## src/rtl/multicycle_control_if.sv

```systemverilog
// rtl/multicycle_control_if.sv - instruction-fetch handshake between control FSM and fetch unit
//   instr       : instruction word from the fetch unit
//   instr_valid : instr holds a valid fetched word
//   fetch_req   : control requests an instruction
//   ir_load     : control captures instr into its IR this cycle
interface multicycle_control_if;
  logic [31:0] instr;
  logic        instr_valid;
  logic        fetch_req;
  logic        ir_load;

  modport master (input instr, input instr_valid, output fetch_req, output ir_load);
  modport slave  (output instr, output instr_valid, input fetch_req, input ir_load);
endinterface

```

## src/rtl/multicycle_control.sv

```systemverilog
// rtl/multicycle_control.sv - multicycle MIPS control FSM (fetch/decode/exec/mem/wb)
//   clk, rst_n      : clock, asynchronous active-low reset
//   fetch_if        : fetch handshake (instr, instr_valid in; fetch_req, ir_load out)
//   vreg, zero      : $v0 for syscalls, ALU zero flag for branches
//   pc_write/pc_src : PC update strobe and source select
//   RegDst..alu_op  : datapath controls
//   print_req, illegal, halted : syscall print, unsupported-instruction pulse, sticky halt
module multicycle_control #(
  parameter int ALUOP_W   = 3,
  parameter int MEM_WAIT  = 2,
  parameter int SYS_PRINT = 4,
  parameter int SYS_EXIT  = 10
) (
  input  logic                clk,
  input  logic                rst_n,
  multicycle_control_if.master fetch_if,
  input  logic [31:0]         vreg,
  input  logic                zero,
  output logic                pc_write,
  output logic [1:0]          pc_src,
  output logic                RegDst,
  output logic                link,
  output logic                MemRead,
  output logic                MemWrite,
  output logic                MemToReg,
  output logic                RegWrite,
  output logic                ALUSrc,
  output logic [ALUOP_W-1:0]  alu_op,
  output logic                print_req,
  output logic                illegal,
  output logic                halted
);

  localparam int CW = (MEM_WAIT > 1) ? $clog2(MEM_WAIT) : 1;

  localparam logic [5:0] OP_R = 6'h00, OP_J = 6'h02, OP_JAL = 6'h03, OP_BEQ = 6'h04,
                         OP_BNE = 6'h05, OP_ADDI = 6'h08, OP_ADDIU = 6'h09,
                         OP_SLTIU = 6'h0B, OP_ORI = 6'h0D, OP_LUI = 6'h0F,
                         OP_LW = 6'h23, OP_SW = 6'h2B;
  localparam logic [5:0] FN_JR = 6'h08, FN_SYSCALL = 6'h0C, FN_ADD = 6'h20,
                         FN_SUB = 6'h22, FN_AND = 6'h24, FN_OR = 6'h25, FN_SLT = 6'h2A;

  localparam logic [ALUOP_W-1:0] ALU_AND = ALUOP_W'(3'b000);
  localparam logic [ALUOP_W-1:0] ALU_OR  = ALUOP_W'(3'b001);
  localparam logic [ALUOP_W-1:0] ALU_ADD = ALUOP_W'(3'b010);
  localparam logic [ALUOP_W-1:0] ALU_SUB = ALUOP_W'(3'b110);
  localparam logic [ALUOP_W-1:0] ALU_SLT = ALUOP_W'(3'b111);

  typedef enum logic [3:0] {
    S_IDLE, S_FETCH, S_DECODE, S_EXEC, S_MEM, S_WB, S_BRANCH, S_JUMP, S_SYSCALL, S_HALT
  } state_t;

  state_t          state, state_nxt;
  logic [31:0]     ir;
  logic [CW-1:0]   cnt;

  logic [5:0] op, fn;
  logic is_r, r_alu, i_alu, is_lw, is_sw, is_beq, is_bne, is_j, is_jal, is_jr, is_sys;
  logic [ALUOP_W-1:0] alu_sel;
  logic ir_unused;

  // Register fields are consumed by the datapath, not by control.
  assign ir_unused = ^ir[25:6];

  assign op     = ir[31:26];
  assign fn     = ir[5:0];
  assign is_r   = (op == OP_R);
  assign r_alu  = is_r && (fn inside {FN_ADD, FN_SUB, FN_AND, FN_OR, FN_SLT});
  assign i_alu  = op inside {OP_ADDI, OP_ADDIU, OP_SLTIU, OP_ORI, OP_LUI};
  assign is_lw  = (op == OP_LW);
  assign is_sw  = (op == OP_SW);
  assign is_beq = (op == OP_BEQ);
  assign is_bne = (op == OP_BNE);
  assign is_j   = (op == OP_J);
  assign is_jal = (op == OP_JAL);
  assign is_jr  = is_r && (fn == FN_JR);
  assign is_sys = is_r && (fn == FN_SYSCALL);

  always_comb begin
    alu_sel = ALU_ADD;
    if (is_r) begin
      case (fn)
        FN_SUB:  alu_sel = ALU_SUB;
        FN_AND:  alu_sel = ALU_AND;
        FN_OR:   alu_sel = ALU_OR;
        FN_SLT:  alu_sel = ALU_SLT;
        default: alu_sel = ALU_ADD;
      endcase
    end else if (op == OP_ORI) begin
      alu_sel = ALU_OR;
    end else if (op == OP_SLTIU) begin
      alu_sel = ALU_SLT;
    end
  end

  always_ff @(posedge clk or negedge rst_n) begin
    if (!rst_n) begin
      state <= S_IDLE;
      ir    <= '0;
      cnt   <= '0;
    end else begin
      state <= state_nxt;
      if (fetch_if.ir_load) ir <= fetch_if.instr;
      // Counter is armed on the EXEC->MEM edge so MEM lasts exactly MEM_WAIT cycles.
      if (state == S_EXEC && state_nxt == S_MEM) cnt <= CW'(MEM_WAIT - 1);
      else if (state == S_MEM && cnt != '0) cnt <= cnt - CW'(1);
    end
  end

  always_comb begin
    state_nxt          = state;
    fetch_if.fetch_req = 1'b0;
    fetch_if.ir_load   = 1'b0;
    pc_write           = 1'b0;
    pc_src             = 2'b00;
    RegDst             = 1'b0;
    link               = 1'b0;
    MemRead            = 1'b0;
    MemWrite           = 1'b0;
    MemToReg           = 1'b0;
    RegWrite           = 1'b0;
    ALUSrc             = 1'b0;
    alu_op             = '0;
    print_req          = 1'b0;
    illegal            = 1'b0;
    halted             = 1'b0;
    case (state)
      S_IDLE: state_nxt = S_FETCH;
      S_FETCH: begin
        fetch_if.fetch_req = 1'b1;
        if (fetch_if.instr_valid) begin
          fetch_if.ir_load = 1'b1;
          state_nxt        = S_DECODE;
        end
      end
      S_DECODE: begin
        if (r_alu || i_alu || is_lw || is_sw) state_nxt = S_EXEC;
        else if (is_beq || is_bne)            state_nxt = S_BRANCH;
        else if (is_j || is_jal || is_jr)     state_nxt = S_JUMP;
        else if (is_sys)                      state_nxt = S_SYSCALL;
        else begin
          illegal   = 1'b1;
          pc_write  = 1'b1;
          state_nxt = S_FETCH;
        end
      end
      S_EXEC: begin
        alu_op    = alu_sel;
        ALUSrc    = i_alu || is_lw || is_sw;
        state_nxt = (is_lw || is_sw) ? S_MEM : S_WB;
      end
      S_MEM: begin
        MemRead  = is_lw;
        MemWrite = is_sw;
        if (cnt == '0) begin
          if (is_lw) state_nxt = S_WB;
          else begin
            pc_write  = 1'b1;
            state_nxt = S_FETCH;
          end
        end
      end
      S_WB: begin
        RegWrite  = 1'b1;
        RegDst    = r_alu;
        MemToReg  = is_lw;
        pc_write  = 1'b1;
        state_nxt = S_FETCH;
      end
      S_BRANCH: begin
        alu_op    = ALU_SUB;
        pc_write  = 1'b1;
        pc_src    = ((is_beq && zero) || (is_bne && !zero)) ? 2'b01 : 2'b00;
        state_nxt = S_FETCH;
      end
      S_JUMP: begin
        pc_write  = 1'b1;
        pc_src    = is_jr ? 2'b11 : 2'b10;
        RegWrite  = is_jal;
        link      = is_jal;
        state_nxt = S_FETCH;
      end
      S_SYSCALL: begin
        if (vreg == 32'(SYS_EXIT)) begin
          state_nxt = S_HALT;
        end else begin
          print_req = (vreg == 32'(SYS_PRINT));
          illegal   = (vreg != 32'(SYS_PRINT));
          pc_write  = 1'b1;
          state_nxt = S_FETCH;
        end
      end
      S_HALT: halted = 1'b1;
      default: state_nxt = S_IDLE;
    endcase
  end

endmodule

```

## src/flat_wrapper.sv

```systemverilog
// flat-port wrapper written by rule: the top's interface ports become plain ports
module multicycle_control_flat 
#(
  parameter int ALUOP_W   = 3,
  parameter int MEM_WAIT  = 2,
  parameter int SYS_PRINT = 4,
  parameter int SYS_EXIT  = 10
)
  (clk, rst_n, vreg, zero, pc_write, pc_src, RegDst, link, MemRead, MemWrite, MemToReg, RegWrite, ALUSrc, alu_op, print_req, illegal, halted, fetch_if_instr, fetch_if_instr_valid, fetch_if_fetch_req, fetch_if_ir_load);
  multicycle_control_if fetch_if_i ();
  input  logic clk;
  input  logic rst_n;
  input  logic [31:0] vreg;
  input  logic zero;
  output logic pc_write;
  output logic [1:0] pc_src;
  output logic RegDst;
  output logic link;
  output logic MemRead;
  output logic MemWrite;
  output logic MemToReg;
  output logic RegWrite;
  output logic ALUSrc;
  output logic [ALUOP_W-1:0] alu_op;
  output logic print_req;
  output logic illegal;
  output logic halted;
  input wire logic [$bits(fetch_if_i.instr)-1:0] fetch_if_instr;
  input wire logic [$bits(fetch_if_i.instr_valid)-1:0] fetch_if_instr_valid;
  output wire logic [$bits(fetch_if_i.fetch_req)-1:0] fetch_if_fetch_req;
  output wire logic [$bits(fetch_if_i.ir_load)-1:0] fetch_if_ir_load;
  assign fetch_if_i.instr = fetch_if_instr;
  assign fetch_if_i.instr_valid = fetch_if_instr_valid;
  assign fetch_if_fetch_req = fetch_if_i.fetch_req;
  assign fetch_if_ir_load = fetch_if_i.ir_load;
  multicycle_control #(.ALUOP_W(ALUOP_W), .MEM_WAIT(MEM_WAIT), .SYS_PRINT(SYS_PRINT), .SYS_EXIT(SYS_EXIT)) u_core (.clk(clk), .rst_n(rst_n), .fetch_if(fetch_if_i), .vreg(vreg), .zero(zero), .pc_write(pc_write), .pc_src(pc_src), .RegDst(RegDst), .link(link), .MemRead(MemRead), .MemWrite(MemWrite), .MemToReg(MemToReg), .RegWrite(RegWrite), .ALUSrc(ALUSrc), .alu_op(alu_op), .print_req(print_req), .illegal(illegal), .halted(halted));
endmodule
```

## config.mk

```make
export PLATFORM = ihp-sg13g2
export DESIGN_NAME = multicycle_control_flat
export DESIGN_NICKNAME = d
export VERILOG_FILES = /design/src/rtl/multicycle_control_if.sv /design/src/rtl/multicycle_control.sv /design/src/flat_wrapper.sv
export SDC_FILE = /design/constraint.sdc
export NUM_CORES = 1
export LEC_CHECK = 0
export ABC_AREA = 1
export ABC_CLOCK_PERIOD_IN_PS = 1000
export BUFFER_PORTS_ARGS = -buffer_cell sg13g2_buf_2
export CORE_MARGIN = 22
export CORE_UTILIZATION = 25
export DETAILED_ROUTE_END_ITERATION = 7
export HOLD_SLACK_MARGIN = 0.03
export PLACE_DENSITY = 0.51
export SYNTH_ARGS = -nofsm -noshare
export SYNTH_HDL_FRONTEND = slang
export SYNTH_SLANG_ARGS = --single-unit
```

## constraint.sdc

```tcl
create_clock -name clk -period 1 [get_ports clk]
set_input_delay 0.2 -clock clk [delete_from_list [all_inputs] [get_ports clk]]
set_output_delay 0.2 -clock clk [all_outputs]
set_load 0.01 [all_outputs]
```

## ihp-sg13g2_excerpts/config.mk

```make
# From ihp-sg13g2/config.mk (excerpt)
# A value set with ?= is a default, which the design's own settings replace.
export DONT_USE_CELLS += \
sg13g2_lgcp_1 \
sg13g2_sighold \
sg13g2_slgcp_1 \
sg13g2_dfrbp_2
export MIN_ROUTING_LAYER    ?= Metal2
export MAX_ROUTING_LAYER    ?= Metal5
```

## ihp-sg13g2_excerpts/tech.lef

```lef
# From ihp-sg13g2/lef/sg13g2_tech.lef (excerpt)
LAYER Metal1
  TYPE ROUTING ;
  DIRECTION HORIZONTAL ;
  PITCH 0.42 ;
  WIDTH 0.16 ;
END Metal1
LAYER Metal2
  TYPE ROUTING ;
  DIRECTION VERTICAL ;
  PITCH 0.48 ;
  WIDTH 0.20 ;
END Metal2
LAYER Metal3
  TYPE ROUTING ;
  DIRECTION HORIZONTAL ;
  PITCH 0.42 ;
  WIDTH 0.20 ;
END Metal3
LAYER Metal4
  TYPE ROUTING ;
  DIRECTION VERTICAL ;
  PITCH 0.48 ;
  WIDTH 0.20 ;
END Metal4
LAYER Metal5
  TYPE ROUTING ;
  DIRECTION HORIZONTAL ;
  PITCH 0.42 ;
  WIDTH 0.20 ;
END Metal5
# From ihp-sg13g2/lef/sg13g2_stdcell.lef (excerpt)
SITE CoreSite
  CLASS CORE ;
  SIZE 0.48 BY 3.78 ;
END CoreSite
```

## ihp-sg13g2_excerpts/setRC.tcl

```tcl
# From ihp-sg13g2/setRC.tcl (excerpt)
# kohm/um and pF/um, for estimates until the routed wires are extracted.
set_layer_rc -layer Metal2 -resistance 2.53519E-03 -capacitance 1.69121E-04
set_layer_rc -layer Metal3 -resistance 1.54329E-03 -capacitance 1.82832E-04
set_layer_rc -layer Metal4 -resistance 6.31424E-04 -capacitance 1.66454E-04
set_layer_rc -layer Metal5 -resistance 6.84051E-04 -capacitance 8.57431E-05
set_wire_rc -signal -resistance 2.07259E-03 -capacitance 1.73072E-04
set_wire_rc -clock -resistance 2.48603E-03 -capacitance 1.44812E-04
```

## ihp-sg13g2_excerpts/cells.lib

```liberty
/* Excerpt of the cell library that the flow read, with its values unchanged. It holds, for a
   selection of cell families, the type with the most instances after synthesis of run 1. It also
   covers part of the worst setup path after layout of run 1. Delay tables are given for some arcs
   of that path. The other tables are samples, cut to their first index points. Other cells,
   attributes and tables are omitted. */
/* ihp-sg13g2/lib/sg13g2_stdcell_typ_1p20V_25C.lib */
library (sg13g2_stdcell_typ_1p20V_25C) {
  delay_model : table_lookup;
  capacitive_load_unit (1,pf);
  leakage_power_unit : "1pW";
  time_unit : "1ns";
  voltage_unit : "1V";
  nom_temperature : 25;
  nom_voltage : 1.2;
  operating_conditions (sg13g2_stdcell_typ_1p20V_25C) {
    process : 1;
    temperature : 25;
    voltage : 1.2;
  }
  power_lut_template (POWER_7x7ds1) {
    variable_1 : input_transition_time;
    variable_2 : total_output_net_capacitance;
  }
  lu_table_template (TIMING_DELAY_7x7ds1) {
    variable_1 : input_net_transition;
    variable_2 : total_output_net_capacitance;
  }
  cell (sg13g2_buf_1) {
    area : 7.2576;
    pin (X) {
      direction : "output";
      function : "A";
      timing () {
        related_pin : "A";
        timing_sense : positive_unate;
        timing_type : combinational;
        cell_rise (TIMING_DELAY_7x7ds1) {
          index_1 ("0.0186, 0.0966, 0.174, 0.3294, 0.6408, 1.263, 2.5074");
          index_2 ("0.001, 0.0234, 0.039, 0.0648, 0.108, 0.18, 0.3");
          values ( \
            "0.0497009, 0.115315, 0.158891, 0.230819, 0.350969, 0.551218, 0.884669", \
            "0.0829743, 0.149228, 0.192875, 0.26469, 0.385024, 0.585176, 0.91895", \
            "0.103788, 0.170779, 0.214343, 0.286279, 0.406452, 0.606907, 0.940268", \
            "0.132908, 0.202704, 0.246186, 0.317797, 0.437829, 0.63809, 0.971759", \
            "0.172056, 0.249008, 0.292117, 0.363637, 0.483223, 0.683356, 1.01661", \
            "0.224761, 0.315172, 0.358203, 0.429152, 0.5489, 0.747993, 1.08054", \
            "0.295565, 0.406667, 0.45348, 0.525325, 0.64542, 0.845755, 1.1786" \
          );
        }
      }
    }
    pin (A) {
      direction : "input";
      capacitance : 0.00226339;
    }
  }
  cell (sg13g2_dfrbpq_2) {
    area : 50.8032;
    pin (Q) {
      direction : "output";
      function : "IQ";
      timing () {
        related_pin : "CLK";
        timing_sense : non_unate;
        timing_type : rising_edge;
        cell_fall (TIMING_DELAY_7x7ds1) {
          index_1 ("0.0186, 0.0966, 0.174, 0.3294, 0.6408, 1.263, 2.5074");
          index_2 ("0.001, 0.0468, 0.078, 0.1296, 0.216, 0.36, 0.6");
          values ( \
            "0.166796, 0.229169, 0.264228, 0.321604, 0.417295, 0.576601, 0.841756", \
            "0.204373, 0.266674, 0.301771, 0.359087, 0.454836, 0.614001, 0.879566", \
            "0.229688, 0.291984, 0.327085, 0.384473, 0.480137, 0.639458, 0.904642", \
            "0.266348, 0.328652, 0.363775, 0.42114, 0.516847, 0.676008, 0.941281", \
            "0.317347, 0.379652, 0.414753, 0.472102, 0.567793, 0.727, 0.992259", \
            "0.386113, 0.448498, 0.483598, 0.540978, 0.636648, 0.795895, 1.06114", \
            "0.47277, 0.535037, 0.570129, 0.627507, 0.723248, 0.882508, 1.14765" \
          );
        }
      }
    }
    pin (CLK) {
      direction : "input";
      capacitance : 0.00277906;
    }
    pin (D) {
      direction : "input";
      capacitance : 0.00142328;
    }
    pin (RESET_B) {
      direction : "input";
      capacitance : 0.00513072;
    }
    ff (IQ,IQN) {
      clear : "RESET_B'";
      clocked_on : "CLK";
      next_state : "D";
    }
  }
  cell (sg13g2_inv_1) {
    area : 5.4432;
    cell_leakage_power : 63.0032;
    pin (Y) {
      direction : "output";
      function : "!(A)";
    }
    pin (A) {
      direction : "input";
      capacitance : 0.00286745;
    }
  }
  cell (sg13g2_nand2_1) {
    area : 7.2576;
    cell_leakage_power : 81.2456;
    pin (Y) {
      direction : "output";
      function : "!(A*B)";
      internal_power () {
        related_pin : "B";
        rise_power (POWER_7x7ds1) {
          index_1 ("0.0186, 0.0966, 0.174");
          index_2 ("0.001, 0.0234, 0.039");
          values ( \
            "0.00191815, 0.00206323, 0.00203896", \
            "0.00176814, 0.00192937, 0.00193448", \
            "0.00188254, 0.00186873, 0.00190522" \
          );
        }
      }
    }
    pin (A) {
      direction : "input";
      capacitance : 0.00288593;
    }
    pin (B) {
      direction : "input";
      capacitance : 0.00297812;
    }
  }
  cell (sg13g2_nor2_1) {
    area : 7.2576;
    cell_leakage_power : 82.9235;
    pin (Y) {
      direction : "output";
      function : "!(A+B)";
      internal_power () {
        related_pin : "B";
        rise_power (POWER_7x7ds1) {
          index_1 ("0.0186, 0.0966, 0.174");
          index_2 ("0.001, 0.0234, 0.039");
          values ( \
            "0.00214703, 0.00254861, 0.00255102", \
            "0.00206685, 0.00230515, 0.00233929", \
            "0.00221496, 0.00228389, 0.00230219" \
          );
        }
      }
    }
    pin (A) {
      direction : "input";
      capacitance : 0.00304068;
    }
    pin (B) {
      direction : "input";
      capacitance : 0.00291906;
    }
  }
  cell (sg13g2_nor2b_2) {
    area : 12.7008;
    pin (Y) {
      direction : "output";
      function : "!(A+!B_N)";
      timing () {
        related_pin : "B_N";
        timing_sense : positive_unate;
        timing_type : combinational;
        cell_rise (TIMING_DELAY_7x7ds1) {
          index_1 ("0.0186, 0.0966, 0.174, 0.3294, 0.6408, 1.263, 2.5074");
          index_2 ("0.001, 0.0468, 0.078, 0.1296, 0.216, 0.36, 0.6");
          values ( \
            "0.0785573, 0.213982, 0.30378, 0.452294, 0.700361, 1.11411, 1.80351", \
            "0.116584, 0.252127, 0.34221, 0.490906, 0.739416, 1.15316, 1.84362", \
            "0.14183, 0.278166, 0.368214, 0.51686, 0.765546, 1.17908, 1.86885", \
            "0.178896, 0.316831, 0.406917, 0.555457, 0.803968, 1.21797, 1.90772", \
            "0.230183, 0.372619, 0.462722, 0.611102, 0.859727, 1.27363, 1.96328", \
            "0.299348, 0.451771, 0.541562, 0.690273, 0.938432, 1.35275, 2.04218", \
            "0.39223, 0.563752, 0.653312, 0.801278, 1.05065, 1.46385, 2.15312" \
          );
        }
      }
    }
    pin (A) {
      direction : "input";
      capacitance : 0.00567165;
    }
    pin (B_N) {
      direction : "input";
      capacitance : 0.00268047;
    }
  }
}
```

======== Cells and area after synthesis of run 1, for the excerpt's cell types ========
instances and area
  library cell      count  area (um2)
  nand2_1           50     362.9
  nor2_1            38     275.8
  inv_1             30     163.3
  buf_1             2      14.5
  nor2b_2           1      12.7
  other types (13)  95     1607.6
  total             216    2436.7

======== Worst setup path after layout of run 1, arc by arc ========
Loads are pin plus wire capacitance. Wire resistance can move a delay away from a plain table lookup.
launch
  path kind ............................... reg-to-output
  launch clock arrival .................... 0.1854 ns
arcs
  library cell  arc     edges       input wire delay (ns)  input transition (ns)  output load (pF)  arc delay (ns)  output arrival (ns)
  dfrbpq_2      CLK->Q  rise->fall  0.0000                 0.0387                 0.0211            0.2038          0.3892
  nor2_2        A->Y    fall->rise  0.0001                 0.0449                 0.0169            0.0964          0.4857
  nor2b_2       B_N->Y  rise->rise  0.0002                 0.0879                 0.0218            0.1739          0.6598
  buf_1         A->X    rise->rise  0.0002                 0.1061                 0.0043            0.0952          0.7552
  nand2_1       B->Y    rise->fall  0.0000                 0.0302                 0.0027            0.0460          0.8012
  nor2b_1       B_N->Y  fall->fall  0.0000                 0.0342                 0.0048            0.0748          0.8761
  nand3_1       C->Y    fall->rise  0.0000                 0.0287                 0.0067            0.0522          0.9283
  nand3b_1      A_N->Y  rise->rise  0.0001                 0.0473                 0.0100            0.0932          1.0215
  nand3b_1      B->Y    rise->fall  0.0001                 0.0708                 0.0037            0.0900          1.1117
  buf_2         A->X    fall->fall  0.0000                 0.0618                 0.0149            0.1000          1.2117
at the end point
  data arrival time ....................... 1.2119 ns
  required time ........................... 0.8000 ns
  setup slack ............................. -0.4119 ns

==> impl_metrics.yaml, run 1 <==
timing:
  drv_fanout: 0
  setup_ws_ns: -0.4119
  max_freq_ghz: 0.7082
  slew_headroom_pct: 92.01
  finalClockSkew_ns: 0.004134
  setup_viol: 34
  report.final.hold_viol_count: 0
  period_needed_ns: 1.412
  rsz0062_at_grt: "yes"
  tightest_slew_ns: 0.2002
  fin_crit_sh_pct: 141.2
  slew_viol_final: 0
logic_synthesis:
  ys_types: 18
  synth_top_cell_by_area: "dfrbpq_1"
  synthCells: 216
  synth.net_count: 284
  synthTopCellsByArea: "dfrbpq_1, nand2_1, nor2_1"
  syn_area_per_cell_um2: 11.28
  synth_top_area_share_pct: 34.18
  yosysSeqAreaShare_pct: 34.18
  yosysWarnings: 1
  syn_area_mm2: 0.002437
  synth_seq_cells: 17
clock_tree:
  clockBufferDepth: 2
  root_buffer: "buf_4"
  cts_buffers: 5
  path_clk_slew_ns: 0.04
  ctsHoldBuffers: 0
  tritoncts: "done"
  htreeDepth: 2
  cts_sinks: 17
  clk_latency_ns: 0.19
pwr:
  power_density_mw_per_mm2: 1017
  ir_drop_mv: 21.63
  p_leak_uw: 0.3238
  finalPower_uw: 4670
finish:
  drive_above_1_share_pct: 42.86
  area_growth_pct: 88.38
  fin_cells: 392
  multi_input_area_mm2: 0.001666
  fill_cells: 597
  ff_latch_area_um2: 847.3
  n_antenna_cell: 0
  fin_nets: 459
floorplanning:
  die_h_um: 142.7
  ios: 86
  start_util_pct: 26.20
  taps: 0
  num_rows: 25
  core_area_mm2: 0.009299
  dieArea_mm2: 0.02037
  fp.dieW_um: 142.7
critical_path:
  worstPathCellList: "nor2_2, nor2b_2, buf_1, nand2_1, nor2b_1, nand3_1, nand3b_1, nand3b_1, buf_2"
  worst-path-max-fanout: 6
  crit_arrival_ns: 1.21
  crit_top_cell: "nand3b_1"
  cpMaxStageDelayCell: "dfrbpq_2"
  cpPeakStageDelay_ns: 0.20
  reg2reg_setup_slack_ns: -0.17
  end_kind: "output port"
  required_ns: 0.80
  start_kind: "register"
  worstSetupPathType: "reg -> out"
place:
  place_ws_ns: -0.2794
  dpl.hpwl_um: 6348
  numPortBuffers: 65
  place_inst: 360
  gp_congestion: 0.5657
drt:
  dr.pass1.iters: 4
  drtIter0Drc: 68
  drc_errors: 0
  dr_wl_metal3_um: 3579
  wl_um: 7970
  ant_nets: 0
  wl_per_cell_um: 20.33
  vias: 1886
  wl_metal2_um: 4158
  wl_metal4_um: 231
  vias_per_cell: 4.811
global_routing:
  gr-total-overflow: 0
  antenna_found_initial: 0
  grt_max_degree: 8
  gr-usage-all-layers_pct: 5.195
  grt_pass1_wl_um: 11490
  grt_pass1_vias: 1835
worst_hold_path:
  holdCritPathClass: "in -> reg"
outcome:
  failed_checks: "negative setup slack"
  outcome: "finished, violations left"
run:
  drv_cap: 0
==> final timing paths <==
check,from,to,cells past startpoint
hold reg to reg,u_core.cnt,u_core.cnt,2
max in group asynchronous,rst_n,u_core.ir[29],2
setup reg to reg,u_core.ir[29],u_core.cnt,10
setup / recovery,u_core.ir[29],pc_write,9
min in group asynchronous,rst_n,u_core.ir[4],1
hold / removal,fetch_if_instr[3],u_core.ir[3],3
==> sequential cells by signal, summed over array words and instances (netlist names) <==
| name | count |
|---|---|
| u_core.cnt | 1 |
| u_core.ir | 12 |
| u_core.state | 4 |
==> per-stage QoR <==
step,hold WS (ns),area (um^2),utilization (%),TNS (ns)
6_report,0.1680,4590,49.37,-5.404
5_1_grt,0.1547,4590,49.37,-8.355
4_1_cts,0.1609,4160,44.74,-4.475
3_5_place_dp,0.3039,3683,39.61,-2.559
3_3_place_gp,0.3041,3683,39.61,-2.326
2_1_floorplan,0.2769,2464,-,-0.2129
==> synthesized netlist by cell type (all sizes together) <==
cell type	instances
nand3	17
buf	2
nand2	52
nor4	5
nand3b	5
o21ai	17
mux2	3
nand4	2
nor2b	10
nor2	41
nor3	8
nand2b	1
inv	30
a21oi	6
dfrbpq	17
==> logic make-up (layout without fill, tap and decap cells) <==
logic type             count (synthesis)  count (layout)  share of synthesized area [%]
AOI/OAI and AO/OA                     23              23                          8.563
buffers and inverters                 32             208                          7.297
DFF                                   17              17                          34.18
muxes                                  3               3                          2.234
and+or+nand+nor                      141             141                          47.73
==> worst max-delay path, delay by kind of cell (launching register included) <==
kind / cells / cell delay (ns)
flip-flops: 1 / 0.20
buffers and inverters: 2 / 0.20
AND/OR/NAND/NOR: 7 / 0.62
==> layout make-up <==
cell class | count | area share [%]
inverters | 30 | 3.992
clock inverters | 3 | 0.3557
multi-input cells | 167 | 36.28
flip-flops and latches | 17 | 18.46
clock buffers | 5 | 1.581
repair buffers | 170 | 39.33
==> where the power goes <==
| part | total, uW | internal [uW] | switching, uW |
|---|---|---|---|
| Clock | 362 | 193 | 169 |
| Combinational | 2700 | 1460 | 1230 |
| Sequential | 1610 | 1400 | 213 |
==> layer usage <==
layer | global-route usage, % | part of all wire (%) | vias up
Metal2 | 13.14 | 52 | 798
Metal4 | 0 | 2.9 | 0
Metal1 | - | - | 1057
Metal3 | 8.245 | 45 | 31
Metal5 | 0 | 0 | -
==> what timing repair did <==
item | in CTS | in global routing
pin swaps | 24 | 20
setup buffers | 13 | 14
endpoints found under the setup margin | 31 | 34
gates resized for setup | 57 | 51
==> cell usage in the layout, fill, tap and decap left out, drive strengths merged <==
master,instances
buf,175
nand2,52
nor2,41
inv,33
nand3,17
o21ai,17
dfrbpq,17
nor2b,10
nor3,8
a21oi,6
nand3b,5
nor4,5
mux2,3
nand4,2
nand2b,1
(Power assumes the default switching activity.)
==> run 2: changes to the inputs <==
--- a/config.mk
+++ b/config.mk
@@ -13,6 +13,7 @@
 export DETAILED_ROUTE_END_ITERATION = 7
 export HOLD_SLACK_MARGIN = 0.03
 export PLACE_DENSITY = 0.51
+export REMOVE_ABC_BUFFERS = 1
 export SYNTH_ARGS = -nofsm -noshare
 export SYNTH_HDL_FRONTEND = slang
 export SYNTH_SLANG_ARGS = --single-unit
==> run 2 against run 1 <==
The flow still finishes with violations (negative setup slack). Largest cell class is now multi-input gates. Sequential cell count unchanged. First-iteration DRC count up 18%. Combinational power decreased by 4%. Highest routed layer unchanged. Largest power group unchanged. Non-clock buffer count shrank 2. Routed wire length shrank 2.9%. Worst hold slack gained 0.0028 ns. Sequential share of layout area up 0.99 points. Global-route usage down 0.23 points. Worst setup slack got worse by 0.015 ns. Final area shrank 4.7%. Utilization shrank 2.3 points.
==> impl_metrics.yaml, run 2 (synthesis results as in run 1) <==
place:
  dpl.hpwl_um: 6238
  place_inst: 364
  numPortBuffers: 65
  gp_congestion: 0.5707
critical_path:
  reg2reg_setup_slack_ns: -0.21
  worst-path-max-fanout: 6
  timing.rr.start: "u_core.ir[30]"
  critPathCapture: "alu_op[2]"
  r2r_cells: 12
  start_kind: "register"
  cp-startpoint: "u_core.ir[30]"
  worstSetupPathType: "reg -> out"
  required_ns: 0.80
  crit_arrival_ns: 1.23
  end_kind: "output port"
  reg2reg_to: "u_core.cnt"
clock_tree:
  clockBufferDepth: 2
  clk_latency_ns: 0.19
  cts_sinks: 17
  tritoncts: "done"
  root_buffer: "buf_4"
  path_clk_slew_ns: 0.04
  cts_buffers: 5
  htreeDepth: 2
finish:
  largest_reg_flops: 12
  fin_nets: 457
  drive_above_1_share_pct: 44.62
  final_cell_mix: "buf_2, buf_1, nand2_1, inv_1, nor2_2"
  largest_registers: "u_core.ir (12), u_core.state (4), u_core.cnt (1)"
  fin_cells: 390
  area_growth_pct: 79.52
  n_antenna_cell: 0
  utilization_pct: 47.04
  regMostFlops: "u_core.ir"
  mostFrequentLayoutCell: "buf_2"
pwr:
  finalPower_uw: 4522
  p_leak_uw: 0.3283
  power_density_mw_per_mm2: 1034
  ir_drop_mv: 12.85
drt:
  wl_per_cell_um: 19.84
  vias_per_cell: 4.836
  wl_um: 7739
  ant_nets: 0
  vias: 1886
  dr.pass1.iters: 4
  drtIter0Drc: 80
  drc_errors: 0
timing:
  report.final.hold_viol_count: 0
  slew_viol_final: 0
  finalClockSkew_ns: 0.001957
  fin_crit_sh_pct: 142.7
  tightest_slew_ns: 0.2162
  period_needed_ns: 1.427
  rsz0062_at_grt: "yes"
  fin_setup_tns_ns: -5.175
  max_freq_ghz: 0.7008
  setup_ws_ns: -0.4270
  slew_headroom_pct: 91.38
  setup_viol: 31
  drv_fanout: 0
global_routing:
  grt_pass1_vias: 1892
  antenna_found_initial: 0
  gr-total-overflow: 0
  gr-usage-all-layers_pct: 4.967
  grt_pass1_wl_um: 11170
  grt_max_degree: 9
run:
  drv_cap: 0
floorplanning:
  core_area_mm2: 0.009299
  die_h_um: 142.7
  start_util_pct: 26.20
  fp.dieW_um: 142.7
  num_rows: 25
  taps: 0
  ios: 86
  dieArea_mm2: 0.02037
worst_hold_path:
  holdCritPathClass: "in -> reg"
outcome:
  failed_checks: "negative setup slack"
  outcome: "finished, violations left"
==> run 2: cell count changes in the layout (fill, tap and decap cells not counted), sizes merged <==
cell | before | now
buf | 175 | 173
==> run 2: how the worst min path moves through the flow <==
stage,start,cells past startpoint,end
after floorplan,u_core.cnt,2,u_core.cnt
after global placement,u_core.cnt,2,u_core.cnt
after detailed placement,u_core.cnt,2,u_core.cnt
after CTS,fetch_if_instr[31],3,u_core.ir[31]
after global routing,fetch_if_instr[31],3,u_core.ir[31]
final,fetch_if_instr[31],3,u_core.ir[31]
==> run 2: cell type report <==
class / count / area, um^2
clock inverter: 3 / 16.33
sequential: 17 / 851.0
fill: 612 / 4924
inverter: 30 / 177.8
clock buffer: 5 / 72.58
timing repair buffer: 168 / 1591
multi-input combinational: 167 / 1666
==> run 2: metrics by stage <==
stage               hold WS [ns]  cell area, um^2  setup WS [ns]
finish                    0.1708             4375        -0.4270
global route              0.1666             4375        -0.5461
CTS                       0.1649             4139        -0.4189
detailed placement        0.3042             3690        -0.2567
global placement          0.3026             3690        -0.2691
floorplan                 0.2770             2422        -0.1045
==> run 2: critical path: stages, from the launching register on <==
cell and delay, ns:
dfrbpq_2 0.19, nor2_2 0.10, nand2_2 0.07, nor2b_2 0.13
buf_1 0.11, nand2_2 0.06, nor4_2 0.11, buf_1 0.10
o21ai_1 0.06, nand2_1 0.04, buf_2 0.08
==> run 2: power breakdown <==
part,switching [uW],internal (uW)
Clock,166,192
Sequential,187,1400
Combinational,1220,1350
==> run 2: timing repair <==
action / in CTS / in global routing
gates resized for setup: 63 / 38
setup buffers: 8 / 14
setup endpoints to repair: 24 / 35
hold buffers: 0 / 0
hold endpoints to repair: 0 / 0
pin swaps: 13 / 18
==> run 2: layer usage <==
metal | wire length (um) | vias to the layer above | global-route usage [%] | part of all wire, %
Metal1 | - | 1055 | - | -
Metal2 | 4007 | 789 | 12.06 | 52
Metal3 | 3487 | 42 | 8.263 | 45
Metal4 | 244 | 0 | 0 | 3.2
Metal5 | 0 | - | 0 | 0
==> run 3: changes to the inputs <==
--- a/config.mk
+++ b/config.mk
@@ -9,10 +9,11 @@
 export ABC_CLOCK_PERIOD_IN_PS = 1000
 export BUFFER_PORTS_ARGS = -buffer_cell sg13g2_buf_2
 export CORE_MARGIN = 22
-export CORE_UTILIZATION = 25
+export CORE_UTILIZATION = 42
 export DETAILED_ROUTE_END_ITERATION = 7
+export GPL_TIMING_DRIVEN = 0
 export HOLD_SLACK_MARGIN = 0.03
-export PLACE_DENSITY = 0.51
+export PLACE_DENSITY = 0.79
 export REMOVE_ABC_BUFFERS = 1
 export SYNTH_ARGS = -nofsm -noshare
 export SYNTH_HDL_FRONTEND = slang
==> run 3 against run 2 <==
The run still ends with negative setup slack unresolved. Clock skew about the same. Final area decreased by 13%. Via count decreased by 9.0%. First-iteration DRC count increased by 50%. Fmax decreased by 2.2%. Sequential share of layout area increased by 2.8 points. Routed wire length decreased by 3.5%. Critical path depth unchanged. Worst hold slack improved by 0.0055 ns. Register-to-register slack got worse by 0.02 ns. Critical endpoint is now pc_write. Largest cell class unchanged.
==> impl_metrics.yaml, run 3 (synthesis results as in run 1) <==
floorplanning:
  num_rows: 19
  fp.dieW_um: 120.2
  core_area_mm2: 0.005447
  die_h_um: 120.2
  dieArea_mm2: 0.01444
  taps: 0
  ios: 86
  start_util_pct: 44.74
run:
  drv_cap: 0
timing:
  report.final.hold_viol_count: 0
  slew_viol_final: 0
  rsz0062_at_grt: "yes"
  setup_viol: 25
  hold_ws_ns: 0.1762
  period_needed_ns: 1.459
  setup_ws_ns: -0.4589
  drv_fanout: 0
  finalClockSkew_ns: 0.001600
  fin_crit_sh_pct: 145.9
  max_freq_ghz: 0.6854
  tightest_slew_ns: 0.2485
  slew_headroom_pct: 90.09
critical_path:
  crit_arrival_ns: 1.26
  worstSetupPathType: "reg -> out"
  end_kind: "output port"
  cpPeakStageDelay_ns: 0.23
  required_ns: 0.80
  worstPathCellList: "inv_1, nor2_1, nand2_2, nor2_2, nor2_2, nor2b_2, nand3_1, nand3b_1, nand3b_1, buf_2"
  reg2reg_setup_slack_ns: -0.23
  start_kind: "register"
  worst-path-max-fanout: 4
  r2r_cells: 11
  cpMaxStageDelayCell: "dfrbpq_1"
pwr:
  ir_drop_mv: 9.499
  power_density_mw_per_mm2: 1046
  p_leak_uw: 0.1304
outcome:
  failed_checks: "negative setup slack"
  outcome: "finished, violations left"
drt:
  vias: 1717
  wl_um: 7468
  vias_per_cell: 5.267
  drtIter0Drc: 120
  ant_nets: 0
  drc_errors: 0
  wl_per_cell_um: 22.91
  dr.pass1.iters: 4
finish:
  fin_cells: 326
  n_antenna_cell: 0
  largest_registers: "u_core.ir (12), u_core.state (4), u_core.cnt (1)"
  drive_above_1_share_pct: 44.17
  final_cell_mix: "buf_2, nand2_1, inv_1, buf_1, nor2_2"
  postLayoutCellArea_mm2: 0.003810
  mostFrequentLayoutCell: "buf_2"
  regMostFlops: "u_core.ir"
  area_growth_pct: 56.37
  fin_nets: 393
  largest_reg_flops: 12
place:
  dpl-instance-area_mm2: 0.003055
  gp_congestion: 0.5817
  place_inst: 285
  numPortBuffers: 65
  place_ws_ns: -0.3480
  dpl.hpwl_um: 5292
global_routing:
  gr-total-overflow: 0
  gr-usage-all-layers_pct: 6.744
  antenna_found_initial: 0
  grt_pass1_vias: 1688
  grt_max_degree: 9
  grt_pass1_wl_um: 10550
clock_tree:
  cts_buffers: 5
  clockBufferDepth: 2
  path_clk_slew_ns: 0.04
  cts_sinks: 17
  clk_latency_ns: 0.18
  htreeDepth: 2
  tritoncts: "done"
  ctsHoldBuffers: 0
  root_buffer: "buf_4"
worst_hold_path:
  holdCritPathClass: "in -> reg"
  holdPathStages: 3
## run 3: layer usage
metal   wire [um]  GRT usage [%]  vias to the layer above
Metal5          0              0                        -
Metal4        246              0                        0
Metal3       3429          11.16                       36
Metal2       3792          16.46                      754
Metal1          -              -                      927
## run 3: critical path, delay by kind of cell, from the launching register on
| family | cells | cell delay [ns] |
|---|---|---|
| AND/OR/NAND/NOR | 8 | 0.68 |
| buffers and inverters | 2 | 0.17 |
| flip-flops | 1 | 0.23 |
## run 3: timing repair
| action | 4_1_cts | 5_1_grt |
|---|---|---|
| resized for setup | 50 | 34 |
| setup endpoints to repair | 33 | 35 |
| endpoints found under the hold margin | 0 | 0 |
| setup buffers | 32 | 12 |
| pin swaps | 16 | 24 |
## run 3: area by class of cell
class	instances	area, um^2
clock buffers	5	72.58
clock inverters	3	16.33
fillers	279	1637
inverters	30	176.0
multi-input cells	167	1615
flip-flops and latches	17	847.3
repair buffers	104	1083
## run 3: path summary, 6_finish.rpt
check	startpoint	endpoint
setup / recovery	u_core.ir[26]	pc_write
hold / removal	fetch_if_instr[2]	u_core.ir[2]
setup reg to reg	u_core.ir[29]	u_core.cnt
hold reg to reg	u_core.cnt	u_core.cnt
max in group asynchronous	rst_n	u_core.ir[26]
min in group asynchronous	rst_n	u_core.state[0]
## run 3: where the power goes
| group | internal [uW] | switching, uW |
|---|---|---|
| clock network | 192 | 157 |
| registers | 1400 | 245 |
| logic | 953 | 1040 |
## run 3: through the flow
step | power (uW) | utilization, % | TNS (ns)
after floorplan | 2477 | - | -0.7961
after global placement | 2871 | 55.30 | -5.465
after detailed placement | 2942 | 56.10 | -4.693
after CTS | 3675 | 64.56 | -4.880
after global routing | 4236 | 69.95 | -7.625
final | 3985 | 69.95 | -5.155
